This run uses the ASAP7 PDK with modified .lib files. The gates' delay, capacitance and power values were changed, so the results differ from those of the original ASAP7. The other PDK files (.lef, .gds, wire RC) are unchanged.

<file path="src/rtl/interrupt_sequencer_pkg.sv">
// Shared encodings and default handler vectors for the interrupt sequencer.
package interrupt_sequencer_pkg;

    typedef enum logic [1:0] {
        ST_IDLE = 2'd0,
        ST_REQ  = 2'd1,
        ST_ACK  = 2'd2,
        ST_SVC  = 2'd3
    } state_t;

    typedef enum logic {
        SRC_INT = 1'b0,
        SRC_NMI = 1'b1
    } src_t;

    localparam logic [31:0] DEF_INT_VEC = 32'h0000_0080;
    localparam logic [31:0] DEF_NMI_VEC = 32'h0000_0100;

    function automatic logic [31:0] src_vec(input src_t src, input logic [31:0] int_vec,
                                            input logic [31:0] nmi_vec);
        return (src == SRC_NMI) ? nmi_vec : int_vec;
    endfunction

endpackage

</file>
<file path="src/rtl/interrupt_sequencer_edge_detect.sv">
// Rising-edge detector. A level already high when reset releases is not an edge:
// the detector only arms after it has seen the input low once.
module edge_detect (
    input  logic clk,
    input  logic rst_n,
    input  logic i_sig,
    output logic o_rise
);

    logic r_prev;
    logic r_armed;

    always_ff @(posedge clk) begin
        if (!rst_n) begin
            r_prev  <= 1'b0;
            r_armed <= 1'b0;
        end else begin
            r_prev  <= i_sig;
            r_armed <= r_armed | ~i_sig;
        end
    end

    assign o_rise = i_sig & ~r_prev & r_armed;

endmodule

</file>
<file path="src/rtl/interrupt_sequencer.sv">
// Interrupt sequencer: arbitrates maskable INT and edge-triggered NMI, hands the
// controller a vector at an instruction boundary, and tracks one level of NMI-over-INT nesting.
//
// state | meaning
// IDLE  | nothing requested or in service
// REQ   | isInterrupted raised, waiting for instr_boundary
// ACK   | one-cycle INA pulse
// SVC   | handler running (nested when an INT handler is saved underneath)
module interrupt_sequencer
    import interrupt_sequencer_pkg::*;
#(
    parameter logic [31:0] INT_VEC = DEF_INT_VEC,
    parameter logic [31:0] NMI_VEC = DEF_NMI_VEC
) (
    input  logic        clk,
    input  logic        rst_n,
    input  logic        INT,
    input  logic        NMI,
    input  logic        INTD,
    input  logic        instr_boundary,
    input  logic        eret,
    output logic        isInterrupted,
    output logic [31:0] irq_vec,
    output logic        INA,
    output logic        in_service,
    output logic        nested,
    output logic        eret_err
);

    state_t r_state;
    state_t w_state_nxt;
    src_t   r_src;
    src_t   w_src_nxt;
    logic   r_saved_valid;
    logic   w_saved_valid_nxt;
    logic   r_nmi_pend;
    logic   r_eret_err;
    logic   w_nmi_rise;
    logic   w_nmi_any;
    logic   w_nmi_clr;
    logic   w_eret_err_set;
    logic   w_handler_active;
    logic   w_int_ok;

    edge_detect u_nmi_edge (
        .clk    (clk),
        .rst_n  (rst_n),
        .i_sig  (NMI),
        .o_rise (w_nmi_rise)
    );

    // A fresh edge counts immediately so NMI beats a simultaneous INT.
    assign w_nmi_any        = r_nmi_pend | w_nmi_rise;
    assign w_handler_active = (r_state == ST_ACK) || (r_state == ST_SVC) || r_saved_valid;
    assign w_int_ok         = INT & ~INTD & ~w_handler_active;

    always_ff @(posedge clk) begin
        if (!rst_n) begin
            r_state       <= ST_IDLE;
            r_src         <= SRC_INT;
            r_saved_valid <= 1'b0;
        end else begin
            r_state       <= w_state_nxt;
            r_src         <= w_src_nxt;
            r_saved_valid <= w_saved_valid_nxt;
        end
    end

    always_comb begin
        w_state_nxt       = r_state;
        w_src_nxt         = r_src;
        w_saved_valid_nxt = r_saved_valid;
        w_nmi_clr         = 1'b0;
        w_eret_err_set    = 1'b0;
        case (r_state)
            ST_IDLE: begin
                w_eret_err_set = eret;
                if (w_nmi_any) begin
                    w_state_nxt = ST_REQ;
                    w_src_nxt   = SRC_NMI;
                end else if (w_int_ok) begin
                    w_state_nxt = ST_REQ;
                    w_src_nxt   = SRC_INT;
                end
            end
            ST_REQ: begin
                w_eret_err_set = eret & ~r_saved_valid;
                if (r_src == SRC_INT) begin
                    if (w_nmi_any) begin
                        w_src_nxt = SRC_NMI;
                    end else if (!INT || INTD) begin
                        w_state_nxt = ST_IDLE;
                    end else if (instr_boundary) begin
                        w_state_nxt = ST_ACK;
                    end
                end else if (instr_boundary) begin
                    w_state_nxt = ST_ACK;
                end
            end
            ST_ACK: begin
                w_nmi_clr   = (r_src == SRC_NMI);
                w_state_nxt = ST_SVC;
            end
            ST_SVC: begin
                if (eret) begin
                    if (r_saved_valid) begin
                        w_src_nxt         = SRC_INT;
                        w_saved_valid_nxt = 1'b0;
                    end else begin
                        w_state_nxt = ST_IDLE;
                    end
                end else if ((r_src == SRC_INT) && w_nmi_any) begin
                    w_saved_valid_nxt = 1'b1;
                    w_src_nxt         = SRC_NMI;
                    w_state_nxt       = ST_REQ;
                end
            end
            default: w_state_nxt = ST_IDLE;
        endcase
    end

    // A new edge during the ACK of an earlier NMI must survive the clear.
    always_ff @(posedge clk) begin
        if (!rst_n) begin
            r_nmi_pend <= 1'b0;
        end else if (w_nmi_rise) begin
            r_nmi_pend <= 1'b1;
        end else if (w_nmi_clr) begin
            r_nmi_pend <= 1'b0;
        end
    end

    always_ff @(posedge clk) begin
        if (!rst_n) begin
            r_eret_err <= 1'b0;
        end else if (w_eret_err_set) begin
            r_eret_err <= 1'b1;
        end
    end

    assign isInterrupted = (r_state == ST_REQ);
    assign INA           = (r_state == ST_ACK);
    assign in_service    = (r_state == ST_SVC);
    assign nested        = (r_state == ST_SVC) && r_saved_valid;
    assign irq_vec       = (r_state == ST_IDLE) ? 32'h0 : src_vec(r_src, INT_VEC, NMI_VEC);
    assign eret_err      = r_eret_err;

endmodule

</file>
<file path="config.mk">
export PLATFORM = asap7
export DESIGN_NAME = interrupt_sequencer
export DESIGN_NICKNAME = d
export VERILOG_FILES = /design/src/rtl/interrupt_sequencer_pkg.sv /design/src/rtl/interrupt_sequencer_edge_detect.sv /design/src/rtl/interrupt_sequencer.sv
export SDC_FILE = /design/constraint.sdc
export NUM_CORES = 1
export LEC_CHECK = 0
export ABC_AREA = 1
export BUFFER_PORTS_ARGS = -buffer_cell BUFx3_ASAP7_75t_R
export CAP_MARGIN = 20
export CELL_PAD_IN_SITES_DETAIL_PLACEMENT = 1
export CELL_PAD_IN_SITES_GLOBAL_PLACEMENT = 1
export CORE_ASPECT_RATIO = 1.1
export CORE_MARGIN = 3
export CORE_UTILIZATION = 30
export CORNER = WC
export CTS_BUF_LIST = BUFx4_ASAP7_75t_R
export DETAILED_ROUTE_END_ITERATION = 10
export GPL_TIMING_DRIVEN = 0
export PLACE_DENSITY_LB_ADDON = 0.1
export SLEW_MARGIN = 30
export SYNTH_ARGS = -nofsm -noshare
export SYNTH_HDL_FRONTEND = slang
export SYNTH_SLANG_ARGS = --single-unit
export WC_NLDM_LIB_FILES = /design/modified/asap7sc7p5t_AO_RVT_SS_nldm_211120.lib /design/modified/asap7sc7p5t_INVBUF_RVT_SS_nldm_220122.lib /design/modified/asap7sc7p5t_OA_RVT_SS_nldm_211120.lib /design/modified/asap7sc7p5t_SIMPLE_RVT_SS_nldm_211120.lib /design/modified/asap7sc7p5t_SEQ_RVT_SS_nldm_220123.lib
</file>
<file path="constraint.sdc">
# times in ps, capacitances in fF
create_clock -name clk -period 250 [get_ports clk]
set_input_delay 75 -clock clk [delete_from_list [all_inputs] [get_ports clk]]
set_output_delay 75 -clock clk [all_outputs]
set_load 10 [all_outputs]
</file>
<file path="asap7_excerpts/config.mk">
# From asap7/config.mk (excerpt)
# A value set with ?= is a default, which the design's own settings replace.
export DONT_USE_CELLS          = *x1p*_ASAP7* *xp*_ASAP7*
export DONT_USE_CELLS          += SDF* ICG*
export PLACE_DENSITY ?= 0.60
export MIN_ROUTING_LAYER       ?= M2
export MIN_CLK_ROUTING_LAYER   ?= M4
export MAX_ROUTING_LAYER       ?= M7
</file>
<file path="asap7_excerpts/tech.lef">
# From asap7/lef/asap7_tech_1x_201209.lef (excerpt)
LAYER M2
  TYPE ROUTING ;
  DIRECTION HORIZONTAL ;
  WIDTH 0.018 ;
  PITCH 0.045 0.036 ;
END M2
LAYER M3
  TYPE ROUTING ;
  DIRECTION VERTICAL ;
  PITCH 0.036 ;
  WIDTH 0.018 ;
END M3
LAYER M4
  TYPE ROUTING ;
  DIRECTION HORIZONTAL ;
  PITCH 0.048 ;
  WIDTH 0.024 ;
END M4
LAYER M5
  TYPE ROUTING ;
  DIRECTION VERTICAL ;
  PITCH 0.048 ;
  WIDTH 0.024 ;
END M5
LAYER M6
  TYPE ROUTING ;
  DIRECTION HORIZONTAL ;
  PITCH 0.064 ;
  WIDTH 0.032 ;
END M6
LAYER M7
  TYPE ROUTING ;
  DIRECTION VERTICAL ;
  PITCH 0.064 ;
  WIDTH 0.032 ;
  TYPE ROUTING ;
  DIRECTION VERTICAL ;
END M7
# From asap7/lef/asap7sc7p5t_28_R_1x_220121a.lef (excerpt)
SITE asap7sc7p5t
  CLASS CORE ;
  SIZE 0.054 BY 0.270 ;
END asap7sc7p5t
</file>
<file path="asap7_excerpts/setRC.tcl">
# From asap7/setRC.tcl (excerpt)
# Resistance in kohm and capacitance in fF, per um of wire. Final timing uses extracted values instead.
set_layer_rc -layer M2 -resistance 4.62311E-02 -capacitance 1.84542E-01
set_layer_rc -layer M3 -resistance 3.63251E-02 -capacitance 1.53955E-01
set_layer_rc -layer M4 -resistance 2.03083E-02 -capacitance 1.89434E-01
set_layer_rc -layer M5 -resistance 1.93005E-02 -capacitance 1.71593E-01
set_layer_rc -layer M6 -resistance 1.18619E-02 -capacitance 1.76146E-01
set_layer_rc -layer M7 -resistance 1.25311E-02 -capacitance 1.47030E-01
set_wire_rc -signal -resistance 3.23151E-02 -capacitance 1.73323E-01
set_wire_rc -clock -resistance 5.13971E-02 -capacitance 1.44549E-01
</file>
<file path="asap7_excerpts/modified/cells.lib">
/* Modified .lib (not the original ASAP7 values) */
/* An excerpt, not the whole library; the values are the modified ones that the flow read. It holds,
   for a selection of cell families, the type with the most instances after synthesis (run 1). It
   also covers part of the worst setup path after synthesis (run 1). Delay tables are given for some
   arcs of that path, cut to the rows and columns near its slews and loads. The other tables are
   samples, cut to their first index points. All files have the units and conditions of the first.
   Everything else is left out. */
/* /design/modified/asap7sc7p5t_AO_RVT_SS_nldm_211120.lib (modified) */
library (asap7sc7p5t_AO_RVT_SS_nldm_211120) {
  delay_model : table_lookup;
  capacitive_load_unit (1,ff);
  leakage_power_unit : "1pW";
  time_unit : "1ps";
  voltage_unit : "1V";
  input_threshold_pct_fall : 50;
  input_threshold_pct_rise : 50;
  nom_voltage : 0.63;
  output_threshold_pct_fall : 50;
  output_threshold_pct_rise : 50;
  slew_lower_threshold_pct_fall : 10;
  slew_lower_threshold_pct_rise : 10;
  slew_upper_threshold_pct_fall : 90;
  slew_upper_threshold_pct_rise : 90;
  lu_table_template (delay_template_7x7_x1) {
    variable_1 : input_net_transition;
    variable_2 : total_output_net_capacitance;
  }
  cell (AOI21x1_ASAP7_75t_R) {
    area : 0.11664;
    leakage_power () {
      value : 2966.38;
    }
    pin (Y) {
      direction : output;
      function : "(!A1 * !B) + (!A2 * !B)";
      max_capacitance : 23.04;
      timing () {
        related_pin : "A1";
        timing_sense : negative_unate;
        timing_type : combinational;
        cell_rise (delay_template_7x7_x1) {
          index_1 ("5, 10, 20");
          index_2 ("0.36, 0.72");
          values ( \
            "8.79248, 10.587", \
            "9.66038, 11.4679", \
            "11.3029, 13.1987" \
          );
        }
      }
    }
    pin (A1) {
      direction : input;
      capacitance : 1.00886;
      rise_capacitance : 1.00039;
      fall_capacitance : 1.00886;
    }
    pin (A2) {
      direction : input;
      capacitance : 0.867645;
      rise_capacitance : 0.867645;
      fall_capacitance : 0.865441;
    }
    pin (B) {
      direction : input;
      capacitance : 1.04502;
      rise_capacitance : 1.04502;
      fall_capacitance : 1.04296;
    }
  }
}
/* /design/modified/asap7sc7p5t_INVBUF_RVT_SS_nldm_220122.lib (modified) */
library (asap7sc7p5t_INVBUF_RVT_SS_nldm_211120) {
  lu_table_template (delay_template_7x7_x1) {
    variable_1 : input_net_transition;
    variable_2 : total_output_net_capacitance;
  }
  power_lut_template (power_template_7x7_x1) {
    variable_1 : input_transition_time;
    variable_2 : total_output_net_capacitance;
  }
  cell (BUFx2_ASAP7_75t_R) {
    area : 0.0729;
    leakage_power () {
      value : 2904.29;
    }
    pin (Y) {
      direction : output;
      function : "A";
      max_capacitance : 92.16;
      internal_power () {
        related_pin : "A";
        rise_power (power_template_7x7_x1) {
          index_1 ("5, 10, 20");
          index_2 ("1.44, 2.88");
          values ( \
            "0.171168, 0.178964", \
            "0.168801, 0.176336", \
            "0.163595, 0.16998" \
          );
        }
      }
    }
    pin (A) {
      direction : input;
      capacitance : 0.471045;
      rise_capacitance : 0.471045;
      fall_capacitance : 0.470929;
    }
  }
  cell (BUFx6f_ASAP7_75t_R) {
    area : 0.1458;
    pin (Y) {
      direction : output;
      function : "A";
      max_capacitance : 184.32;
      timing () {
        related_pin : "A";
        timing_sense : positive_unate;
        timing_type : combinational;
        cell_fall (delay_template_7x7_x1) {
          index_1 ("10, 20, 40");
          index_2 ("5.76, 11.52");
          values ( \
            "34.3717, 41.0722", \
            "38.631, 45.4057", \
            "46.9154, 53.6546" \
          );
        }
      }
    }
    pin (A) {
      direction : input;
      capacitance : 1.04089;
      rise_capacitance : 1.04089;
      fall_capacitance : 1.03976;
    }
  }
  cell (INVx1_ASAP7_75t_R) {
    area : 0.04374;
    leakage_power () {
      value : 1223.38;
    }
    pin (Y) {
      direction : output;
      function : "!A";
      max_capacitance : 46.08;
    }
    pin (A) {
      direction : input;
      capacitance : 0.387773;
      rise_capacitance : 0.387773;
      fall_capacitance : 0.387335;
    }
  }
  cell (INVx2_ASAP7_75t_R) {
    area : 0.05832;
    pin (Y) {
      direction : output;
      function : "!A";
      max_capacitance : 92.16;
      timing () {
        related_pin : "A";
        timing_sense : negative_unate;
        timing_type : combinational;
        cell_fall (delay_template_7x7_x1) {
          index_1 ("10, 20, 40");
          index_2 ("1.44, 2.88");
          values ( \
            "7.76, 10.6606", \
            "10.3886, 13.7726", \
            "14.0116, 18.7227" \
          );
        }
      }
    }
    pin (A) {
      direction : input;
      capacitance : 0.743271;
      rise_capacitance : 0.743271;
      fall_capacitance : 0.742126;
    }
  }
}
/* /design/modified/asap7sc7p5t_OA_RVT_SS_nldm_211120.lib (modified) */
library (asap7sc7p5t_OA_RVT_SS_nldm_211120) {
  lu_table_template (delay_template_7x7_x1) {
    variable_1 : input_net_transition;
    variable_2 : total_output_net_capacitance;
  }
  cell (OAI21x1_ASAP7_75t_R) {
    area : 0.11664;
    leakage_power () {
      value : 2462.88;
    }
    pin (Y) {
      direction : output;
      function : "(!A1 * !A2) + (!B)";
      max_capacitance : 46.08;
      timing () {
        related_pin : "A1";
        timing_sense : negative_unate;
        timing_type : combinational;
        cell_rise (delay_template_7x7_x1) {
          index_1 ("5, 10");
          index_2 ("0.72, 1.44, 2.88");
          values ( \
            "13.4498, 17.6116, 25.8074", \
            "14.7054, 18.8474, 27.1022" \
          );
        }
      }
    }
    pin (A1) {
      direction : input;
      capacitance : 0.740333;
      rise_capacitance : 0.740333;
      fall_capacitance : 0.733306;
    }
    pin (A2) {
      direction : input;
      capacitance : 0.629544;
      rise_capacitance : 0.629544;
      fall_capacitance : 0.628199;
    }
    pin (B) {
      direction : input;
      capacitance : 0.840643;
      rise_capacitance : 0.839981;
      fall_capacitance : 0.840643;
    }
  }
}
/* /design/modified/asap7sc7p5t_SIMPLE_RVT_SS_nldm_211120.lib (modified) */
library (asap7sc7p5t_SIMPLE_RVT_SS_nldm_211120) {
  lu_table_template (delay_template_7x7_x1) {
    variable_1 : input_net_transition;
    variable_2 : total_output_net_capacitance;
  }
  power_lut_template (power_template_7x7_x1) {
    variable_1 : input_transition_time;
    variable_2 : total_output_net_capacitance;
  }
  cell (AND3x1_ASAP7_75t_R) {
    area : 0.08748;
    leakage_power () {
      value : 2910.05;
    }
    pin (Y) {
      direction : output;
      function : "(A * B * C)";
      max_capacitance : 46.08;
      timing () {
        related_pin : "A";
        timing_sense : positive_unate;
        timing_type : combinational;
        cell_rise (delay_template_7x7_x1) {
          index_1 ("5, 10");
          index_2 ("0.72, 1.44");
          values ( \
            "25.8904, 30.6002", \
            "26.8677, 31.5498" \
          );
        }
      }
    }
    pin (A) {
      direction : input;
      capacitance : 0.362121;
      rise_capacitance : 0.36105;
      fall_capacitance : 0.362121;
    }
    pin (B) {
      direction : input;
      capacitance : 0.337348;
      rise_capacitance : 0.337348;
      fall_capacitance : 0.331309;
    }
    pin (C) {
      direction : input;
      capacitance : 0.336826;
      rise_capacitance : 0.336826;
      fall_capacitance : 0.329621;
    }
  }
  cell (NAND2x1_ASAP7_75t_R) {
    area : 0.08748;
    leakage_power () {
      value : 1050.5;
    }
    pin (Y) {
      direction : output;
      function : "(!A) + (!B)";
      max_capacitance : 46.08;
    }
    pin (A) {
      direction : input;
      capacitance : 0.675176;
      rise_capacitance : 0.675176;
      fall_capacitance : 0.651467;
    }
    pin (B) {
      direction : input;
      capacitance : 0.674844;
      rise_capacitance : 0.674777;
      fall_capacitance : 0.674844;
    }
  }
  cell (NAND2x2_ASAP7_75t_R) {
    area : 0.1458;
    pin (Y) {
      direction : output;
      function : "(!A) + (!B)";
      max_capacitance : 92.16;
      timing () {
        related_pin : "A";
        timing_sense : negative_unate;
        timing_type : combinational;
        cell_rise (delay_template_7x7_x1) {
          index_1 ("10, 20, 40");
          index_2 ("1.44, 2.88");
          values ( \
            "15.9123, 20.5543", \
            "19.3509, 23.9457", \
            "25.8343, 31.1322" \
          );
        }
      }
    }
    pin (A) {
      direction : input;
      capacitance : 1.30759;
      rise_capacitance : 1.30759;
      fall_capacitance : 1.26314;
    }
    pin (B) {
      direction : input;
      capacitance : 1.39499;
      rise_capacitance : 1.39499;
      fall_capacitance : 1.39331;
    }
  }
  cell (NOR2x1_ASAP7_75t_R) {
    area : 0.08748;
    pin (Y) {
      direction : output;
      function : "(!A * !B)";
      max_capacitance : 46.08;
      timing () {
        related_pin : "B";
        timing_sense : negative_unate;
        timing_type : combinational;
        cell_rise (delay_template_7x7_x1) {
          index_1 ("10, 20, 40");
          index_2 ("5.76, 11.52, 23.04");
          values ( \
            "39.0471, 70.3021, 132.324", \
            "41.6443, 72.6661, 134.826", \
            "47.0186, 78.138, 140.19" \
          );
        }
      }
    }
    pin (A) {
      direction : input;
      capacitance : 0.648741;
      rise_capacitance : 0.630033;
      fall_capacitance : 0.648741;
    }
    pin (B) {
      direction : input;
      capacitance : 0.659401;
      rise_capacitance : 0.659401;
      fall_capacitance : 0.658212;
    }
  }
  cell (NOR2x2_ASAP7_75t_R) {
    area : 0.1458;
    leakage_power () {
      value : 4598.6;
    }
    pin (Y) {
      direction : output;
      function : "(!A * !B)";
      max_capacitance : 92.16;
      internal_power () {
        related_pin : "B";
        rise_power (power_template_7x7_x1) {
          index_1 ("5, 10");
          index_2 ("1.44, 2.88");
          values ( \
            "0.470612, 0.477118", \
            "0.462406, 0.471493" \
          );
        }
      }
    }
    pin (A) {
      direction : input;
      capacitance : 1.24899;
      rise_capacitance : 1.21339;
      fall_capacitance : 1.24899;
    }
    pin (B) {
      direction : input;
      capacitance : 1.32978;
      rise_capacitance : 1.32978;
      fall_capacitance : 1.32804;
    }
  }
  cell (TIELOx1_ASAP7_75t_R) {
    area : 0.04374;
    leakage_power () {
      value : 2.32384;
    }
    pin (L) {
      direction : output;
      function : "0";
    }
  }
}
/* /design/modified/asap7sc7p5t_SEQ_RVT_SS_nldm_220123.lib (modified) */
library (asap7sc7p5t_SEQ_RVT_SS_nldm_220123) {
  lu_table_template (delay_template_7x7) {
    variable_1 : input_net_transition;
    variable_2 : total_output_net_capacitance;
  }
  power_lut_template (passive_power_template_7x1) {
    variable_1 : input_transition_time;
  }
  cell (DFFHQNx1_ASAP7_75t_R) {
    area : 0.2916;
    leakage_power () {
      value : 5068.67;
    }
    pin (QN) {
      direction : output;
      function : "IQN";
      max_capacitance : 46.08;
      timing () {
        related_pin : "CLK";
        timing_sense : non_unate;
        timing_type : rising_edge;
        cell_fall (delay_template_7x7) {
          index_1 ("5, 10, 20");
          index_2 ("0.72, 1.44, 2.88");
          values ( \
            "53.0863, 59.4837, 69.5536", \
            "54.4823, 60.8763, 70.9563", \
            "57.2688, 63.6628, 73.7355" \
          );
        }
      }
    }
    pin (CLK) {
      direction : input;
      capacitance : 0.317113;
      rise_capacitance : 0.317063;
      fall_capacitance : 0.317113;
      internal_power () {
        when : "(!D * !QN)";
        fall_power (passive_power_template_7x1) {
          index_1 ("5, 10, 20");
          values ( \
            "0.785265, 0.781606, 0.774477" \
          );
        }
      }
    }
    pin (D) {
      direction : input;
      capacitance : 0.372555;
      rise_capacitance : 0.372555;
      fall_capacitance : 0.368246;
    }
    ff (IQN,IQNN) {
      clocked_on : "CLK";
      next_state : "!D";
    }
  }
}
</file>
Results with the modified .lib:
* Cells and area after synthesis (run 1), for the excerpt's cell types
Instances and area:
- BUFx2 | number 32, area 2.333 µm²
- INVx1 | number 11, area 0.481 µm²
- DFFHQNx1 | number 8, area 2.333 µm²
- NOR2x2 | number 8, area 1.166 µm²
- NOR2x1 | number 8, area 0.700 µm²
- AOI21x1 | number 7, area 0.816 µm²
- NAND2x1 | number 7, area 0.612 µm²
- OAI21x1 | number 6, area 0.700 µm²
- BUFx6f | number 3, area 0.437 µm²
- AND3x1 | number 3, area 0.262 µm²
- INVx2 | number 3, area 0.175 µm²
- NAND2x2 | number 1, area 0.146 µm²
- TIELOx1 | number 1, area 0.044 µm²
- types not in the excerpt (10) | number 17, area 1.954 µm²
- total | number 115, area 12.160 µm²

* Cell delays on the worst setup path before layout (run 1)
Ideal clock, no wire load.
Start of the path: kind register to output, launch clock arrival 0.0 ps
Arc by arc:
- DFFHQNx1 | pins CLK -> QN, transitions rise -> fall, slew at the input 0.0 ps, load capacitance 1.04 fF, arc delay 54.5 ps
- BUFx6f | pins A -> Y, transitions fall -> fall, slew at the input 26.8 ps, load capacitance 7.17 fF, arc delay 43.1 ps
- NAND2x2 | pins A -> Y, transitions fall -> rise, slew at the input 23.4 ps, load capacitance 0.74 fF, arc delay 18.2 ps
- INVx2 | pins A -> Y, transitions rise -> fall, slew at the input 17.8 ps, load capacitance 2.16 fF, arc delay 11.4 ps
- NOR2x1 | pins B -> Y, transitions fall -> rise, slew at the input 12.0 ps, load capacitance 10.00 fF, arc delay 62.5 ps
End of the path: data arrival time 189.8 ps, required time 175.0 ps, setup slack -14.8 ps

Results with the modified .lib:
==> impl_metrics.py, run 1 <==
metrics = {
    "run_status": {
        "status": "finished with violations",
        "violations": "negative setup slack",
    },
    "timing": {
        "clock_skew_ps": 2.31,
        "worst_hold_slack_ps": 24.5,
        "tightestPinTransition_ps": 67.8,
        "clock.fmax_ghz": 2.89,
        "hold_violations": 0,
        "fin_ws_ps": -96.3,
        "rsz0062_at_grt": "yes",
        "fin_tns_setup_ps": -608,
        "post-route-period-util_pct": 139,
        "maxSlewHeadroom_pct": 78.8,
        "slew_violations": 0,
        "setup_viol": 11,
        "period_minus_slack_ps": 346,
    },
    "power_and_ir_drop": {
        "power.share.combinational_pct": 52.7,
        "internal-power_mw": 0.123,
        "power.share.clock_pct": 15.8,
        "p_seq_share_pct": 31.4,
        "p_switching_mw": 0.0666,
        "peakVddDrop_mv": 2.55,
        "netSwitchingFraction_pct": 35.1,
        "power_density_nw_per_um2": 10400,
        "leakagePower_nw": 458,
    },
    "yosys": {
        "ys_ff_latch": 8,
        "postSynthAreaPerCell_um2": 0.106,
        "async_flop_share_pct": 0,
        "yosysMostFrequentCell": "BUFx2",
        "synth_area_um2": 12.2,
        "ys_types": 23,
        "yosys_most_used_dff": "DFFHQNx1",
        "ys_seq_area_share_pct": 19.2,
        "yosysWarnings": 1,
        "synth_area_leader_cell": "BUFx2",
        "synth_top_area_share_pct": 19.2,
        "synth_common_cells": "BUFx2, INVx1, DFFHQNx1, NOR2x1, NOR2x2",
        "synthTopCellsByArea": "BUFx2, DFFHQNx1, NOR2x2",
        "synth_cells": 115,
    },
    "routing": {
        "dr.pass1.iters": 1,
        "wl_m2_um": 100,
        "drc": 0,
        "wire_per_inst_um": 1.65,
        "vias": 950,
        "drt_iter0_drc": 0,
        "dr_wl_m4_um": 56,
        "wl_m3_um": 152,
        "final_antenna_net_count": 0,
        "wl_um": 349,
        "vias_per_cell": 4.50,
    },
    "setup_path": {
        "reg2reg_to": "r_src",
        "critical_path.max_fanout": 8,
        "max_stage_delay_ps": 62,
        "reg2reg_slack_ps": -19,
        "start_kind": "register",
        "critPathLaunch": "r_state[1]",
        "path_delay_family": "buffers and inverters",
        "worst-path-stages": 5,
        "critPathKind": "register to output port",
        "reg2reg_from": "r_state[1]",
        "crit_end": "irq_vec[8]",
        "worstPathArrival_ps": 271,
        "cp-end-kind": "output port",
        "required_ps": 175,
        "worstPathCellList": "BUFx6f, NAND2x2, INVx3, NOR2x2, BUFx12f",
        "worst_path_max_delay_cell": "DFFHQNx1",
        "ff2ff_path_depth": 10,
        "path_buf_inv": 3,
    },
    "place": {
        "portBuffers": 13,
        "placed_cell_area_um2": 15.9,
        "routabilityCongestion": 0.476,
        "hpwl_um": 313,
        "pre_cts_ws_ps": -29.7,
    },
    "grt": {
        "grt_pass1_wl_um": 519,
        "grt_pass1_vias": 977,
        "grtUsageTotal_pct": 2.77,
        "grt_max_degree": 9,
        "grt_overflow": 0,
    },
    "layout": {
        "nets": 174,
        "drive_above_1_share_pct": 51.5,
        "final_area_um2": 18.2,
        "num_antenna_cells": 0,
        "final_util_pct": 48.9,
        "area_growth_pct": 49.6,
    },
    "floorplan": {
        "dieArea_um2": 153,
        "start_util_pct": 32.7,
        "placement_rows": 23,
        "io_pins": 44,
        "die_h_um": 12.7,
        "core_area_um2": 37.2,
        "die_w_um": 12.1,
    },
    "clock_network": {
        "path_clk_slew_ps": 23,
        "cts_max_level": 1,
        "cts_tree": "done",
        "numCtsBuffers": 3,
        "cts_root_buffer": "BUFx4",
        "ctsLongestPathBuffers": 2,
        "ctsHoldBuffers": 0,
        "cts_sinks": 8,
        "clkLatencyLatePin_ps": 79,
    },
    "min_path": {
        "hold_path.class": "primary input to register",
    },
    "run": {
        "drv_cap": 0,
    },
}
## sequential cells by signal, indices dropped and copies added (netlist names)
register	flops
u_nmi_edge.r_armed	1
r_src	1
r_nmi_pend	1
r_saved_valid	1
u_nmi_edge.r_prev	1
eret_err	1
r_state	2
## kinds of logic (layout without fill, tap and decap cells)
family	Yosys count	count (layout)	share of synthesized area (%)
compound gates	22	22	20.3
buf+inv	52	73	30.1
flops	8	8	19.2
other cells	1	30	0.360
simple gates	32	32	30.1
## final cells by class
class | instances | area [um^2]
plain buffers | 35 | 2.77
inverters | 17 | 0.962
multi-input cells | 54 | 6.43
fillers | 299 | 19.0
tie cells | 30 | 1.31
flip-flops and latches | 8 | 2.33
well taps | 46 | 1.34
clock buffers | 3 | 0.306
repair buffers | 18 | 2.74
## layer usage
layer	vias to the layer above	global-route usage, %	part of all wire [%]
M5	0	2.51	12
M7	-	0	0
M6	0	0	0
M2	477	3.98	29
M1	392	-	-
M4	24	2.54	16
M3	57	4.93	44
## power groups by stage
| stage | Clock [mW] | Combinational (mW) | Sequential (mW) |
|---|---|---|---|
| floorplan | 0 | 0.0739 | 0.0608 |
| global placement | 0 | 0.0827 | 0.0611 |
| detailed placement | 0 | 0.0833 | 0.0611 |
| CTS | 0.0304 | 0.0960 | 0.0597 |
| global route | 0.0316 | 0.104 | 0.0599 |
| finish | 0.0301 | 0.100 | 0.0597 |
## through the flow
step | total power [mW] | cells
3_5_place_dp | 0.144 | 203
5_1_grt | 0.196 | 211
4_1_cts | 0.186 | 209
2_1_floorplan | 0.135 | 144
6_report | 0.190 | 211
3_3_place_gp | 0.144 | 203
## timing repair
| action | CTS | global route |
|---|---|---|
| pin swaps | 2 | 1 |
| gates resized for setup | 27 | 3 |
| setup buffers | 3 | 2 |
| endpoints found under the setup margin | 7 | 11 |
## worst min path at each step
stage / startpoint / to / slack, ps / cells past startpoint
6_report: eret / r_saved_valid / 24 / 2
5_1_grt: eret / r_saved_valid / 25 / 2
4_1_cts: eret / r_saved_valid / 23 / 2
3_5_place_dp: r_saved_valid / r_saved_valid / 84 / 3
3_3_place_gp: r_saved_valid / r_saved_valid / 82 / 3
2_1_floorplan: rst_n / r_state[0] / 75 / 2
## cells in the final DEF (no fill, tap or decap), drive strengths merged
cell type   n
OAI21       6
BUF        56
AND3        4
AOI211      1
AO21        4
AND2        1
DFFHQN      8
OA21        3
OA211       1
TIELO      30
NAND2       8
NOR3        1
NOR2       16
INV        17
NAND3       2
AOI21       7
## worst register-to-register path, stage by stage, from the launching register on
cell	delay, ps
DFFHQNx1	61
BUFx6f	42
NAND2x2	16
INVx3	14
BUFx3	30
OAI21x1	18
NOR2x2	20
NOR3x2	22
INVx2	12
NOR2x2	12
NOR2x2	11
(Power assumes the default switching activity.)
==> run 2: changes to the inputs <==
Clock period 250 ps to 332 ps, I/O delays scaled along.
Results with the modified .lib:
==> impl_metrics.py, run 2 (same netlist as run 1, synthesis figures left out) <==
metrics = {
    "run_status": {
        "status": "finished with violations",
        "violations": "negative setup slack",
    },
    "floorplan": {
        "die_h_um": 12.7,
        "dieArea_um2": 153,
        "die_w_um": 12.1,
        "core_area_um2": 37.2,
        "start_util_pct": 32.7,
        "io_pins": 44,
        "placement_rows": 23,
    },
    "power_and_ir_drop": {
        "p_switching_mw": 0.0492,
        "leakagePower_nw": 456,
        "p_seq_share_pct": 32.0,
        "power.share.clock_pct": 15.7,
        "internal-power_mw": 0.0911,
        "peakVddDrop_mv": 1.71,
        "netSwitchingFraction_pct": 34.9,
        "power_density_nw_per_um2": 7810,
        "power.share.combinational_pct": 52.3,
    },
    "grt": {
        "grt_pass1_wl_um": 528,
        "grt_pass1_vias": 1018,
        "grtUsageTotal_pct": 2.78,
        "grt_max_degree": 8,
        "grt_overflow": 0,
    },
    "layout": {
        "largest_reg_flops": 2,
        "area_growth_pct": 48.2,
        "nFillCells": 296,
        "drive_above_1_share_pct": 50.0,
        "num_antenna_cells": 0,
        "regMostFlops": "r_state",
        "nets": 177,
        "final_cell_mix": "BUFx2, TIELOx1, BUFx3",
        "final_area_um2": 18.0,
        "layout_commonest_cell": "BUFx2",
        "final_util_pct": 48.4,
    },
    "place": {
        "placed_cell_area_um2": 15.9,
        "routabilityCongestion": 0.476,
        "pre_cts_ws_ps": 28.2,
        "portBuffers": 13,
        "hpwl_um": 305,
    },
    "setup_path": {
        "critPathKind": "register to output port",
        "reg2reg_from": "r_state[1]",
        "required_ps": 232,
        "cp-end-kind": "output port",
        "critPathLaunch": "r_state[1]",
        "start_kind": "register",
        "worstPathArrival_ps": 269,
        "critical_path.max_fanout": 7,
    },
    "routing": {
        "drc": 0,
        "vias": 933,
        "wire_per_inst_um": 1.64,
        "wl_um": 350,
        "drt_iter0_drc": 5,
        "final_antenna_net_count": 0,
        "dr.pass1.iters": 2,
        "vias_per_cell": 4.36,
    },
    "clock_network": {
        "numCtsBuffers": 3,
        "path_clk_slew_ps": 22,
        "ctsLongestPathBuffers": 2,
        "clkLatencyLatePin_ps": 78,
        "cts_max_level": 1,
        "cts_sinks": 8,
        "cts_root_buffer": "BUFx4",
        "cts_tree": "done",
    },
    "min_path": {
        "hold_path.class": "primary input to register",
        "hold_path_startpoint": "eret",
    },
    "timing": {
        "post-route-period-util_pct": 111,
        "tightestPinTransition_ps": 70.6,
        "slew_violations": 0,
        "period_minus_slack_ps": 368,
        "rsz0062_at_grt": "yes",
        "hold_violations": 0,
        "setup_viol": 6,
        "fin_ws_ps": -36.2,
        "clock.fmax_ghz": 2.72,
        "maxSlewHeadroom_pct": 77.9,
        "clock_skew_ps": 1.83,
        "worst_hold_slack_ps": 49.5,
    },
    "run": {
        "drv_cap": 0,
    },
}
-- run 2: repair_timing --
item / 4_1_cts / 5_1_grt
endpoints found under the setup margin: 6 / 6
hold buffers: 0 / 0
pin swaps: 3 / 1
resized for setup: 23 / 0
setup buffers: 5 / 3
-- run 2: layout make-up --
| cell class | instances | area [um^2] | share of cell area (%) |
|---|---|---|---|
| timing repair buffer | 21 | 2.77 | 15.4 |
| clock buffer | 3 | 0.306 | 1.70 |
| tap | 46 | 1.34 | 7.44 |
| multi-input combinational | 54 | 6.24 | 34.6 |
| sequential | 8 | 2.33 | 12.9 |
| tie | 30 | 1.31 | 7.28 |
| inverter | 17 | 0.948 | 5.26 |
| buffer | 35 | 2.77 | 15.4 |
-- run 2: path summary, 6_finish.rpt --
path / slack [ps] / cells past startpoint / endpoint
hold / removal: 50 / 2 / r_saved_valid
setup / recovery: -36 / 5 / irq_vec[8]
setup reg to reg: 33 / 11 / r_src
hold reg to reg: 85 / 3 / r_saved_valid
-- run 2: stage by stage --
step | total power [mW] | std cells | setup TNS (ps)
floorplan | 0.102 | 144 | 0
global placement | 0.109 | 203 | 0
detailed placement | 0.109 | 203 | 0
CTS | 0.139 | 211 | -170
global route | 0.145 | 214 | -211
finish | 0.141 | 214 | -158
-- run 2: power by group through the flow --
stage | logic (mW) | clock network [mW] | registers (mW)
after floorplan | 0.0558 | 0 | 0.0458
after global placement | 0.0625 | 0 | 0.0460
after detailed placement | 0.0628 | 0 | 0.0460
after CTS | 0.0717 | 0.0225 | 0.0450
after global routing | 0.0765 | 0.0234 | 0.0451
final | 0.0736 | 0.0221 | 0.0450
-- run 2: per-layer routing --
metal / vias to the layer above / share of wire [%] / wire, um / global-route usage (%)
M5: 0 / 9.7 / 34 / 2.01
M7: - / 0 / 0 / 0
M4: 20 / 20 / 70 / 2.97
M2: 458 / 31 / 109 / 4.31
M1: 399 / - / - / -
M6: 0 / 0 / 0 / 0
M3: 56 / 39 / 135 / 4.71
-- run 2: critical path, stage by stage, from the launching register on --
cell and delay (ps):
DFFHQNx1 61, BUFx6f 44, NAND2x2 18, INVx3 12, NOR2x2 14, BUFx12f 37
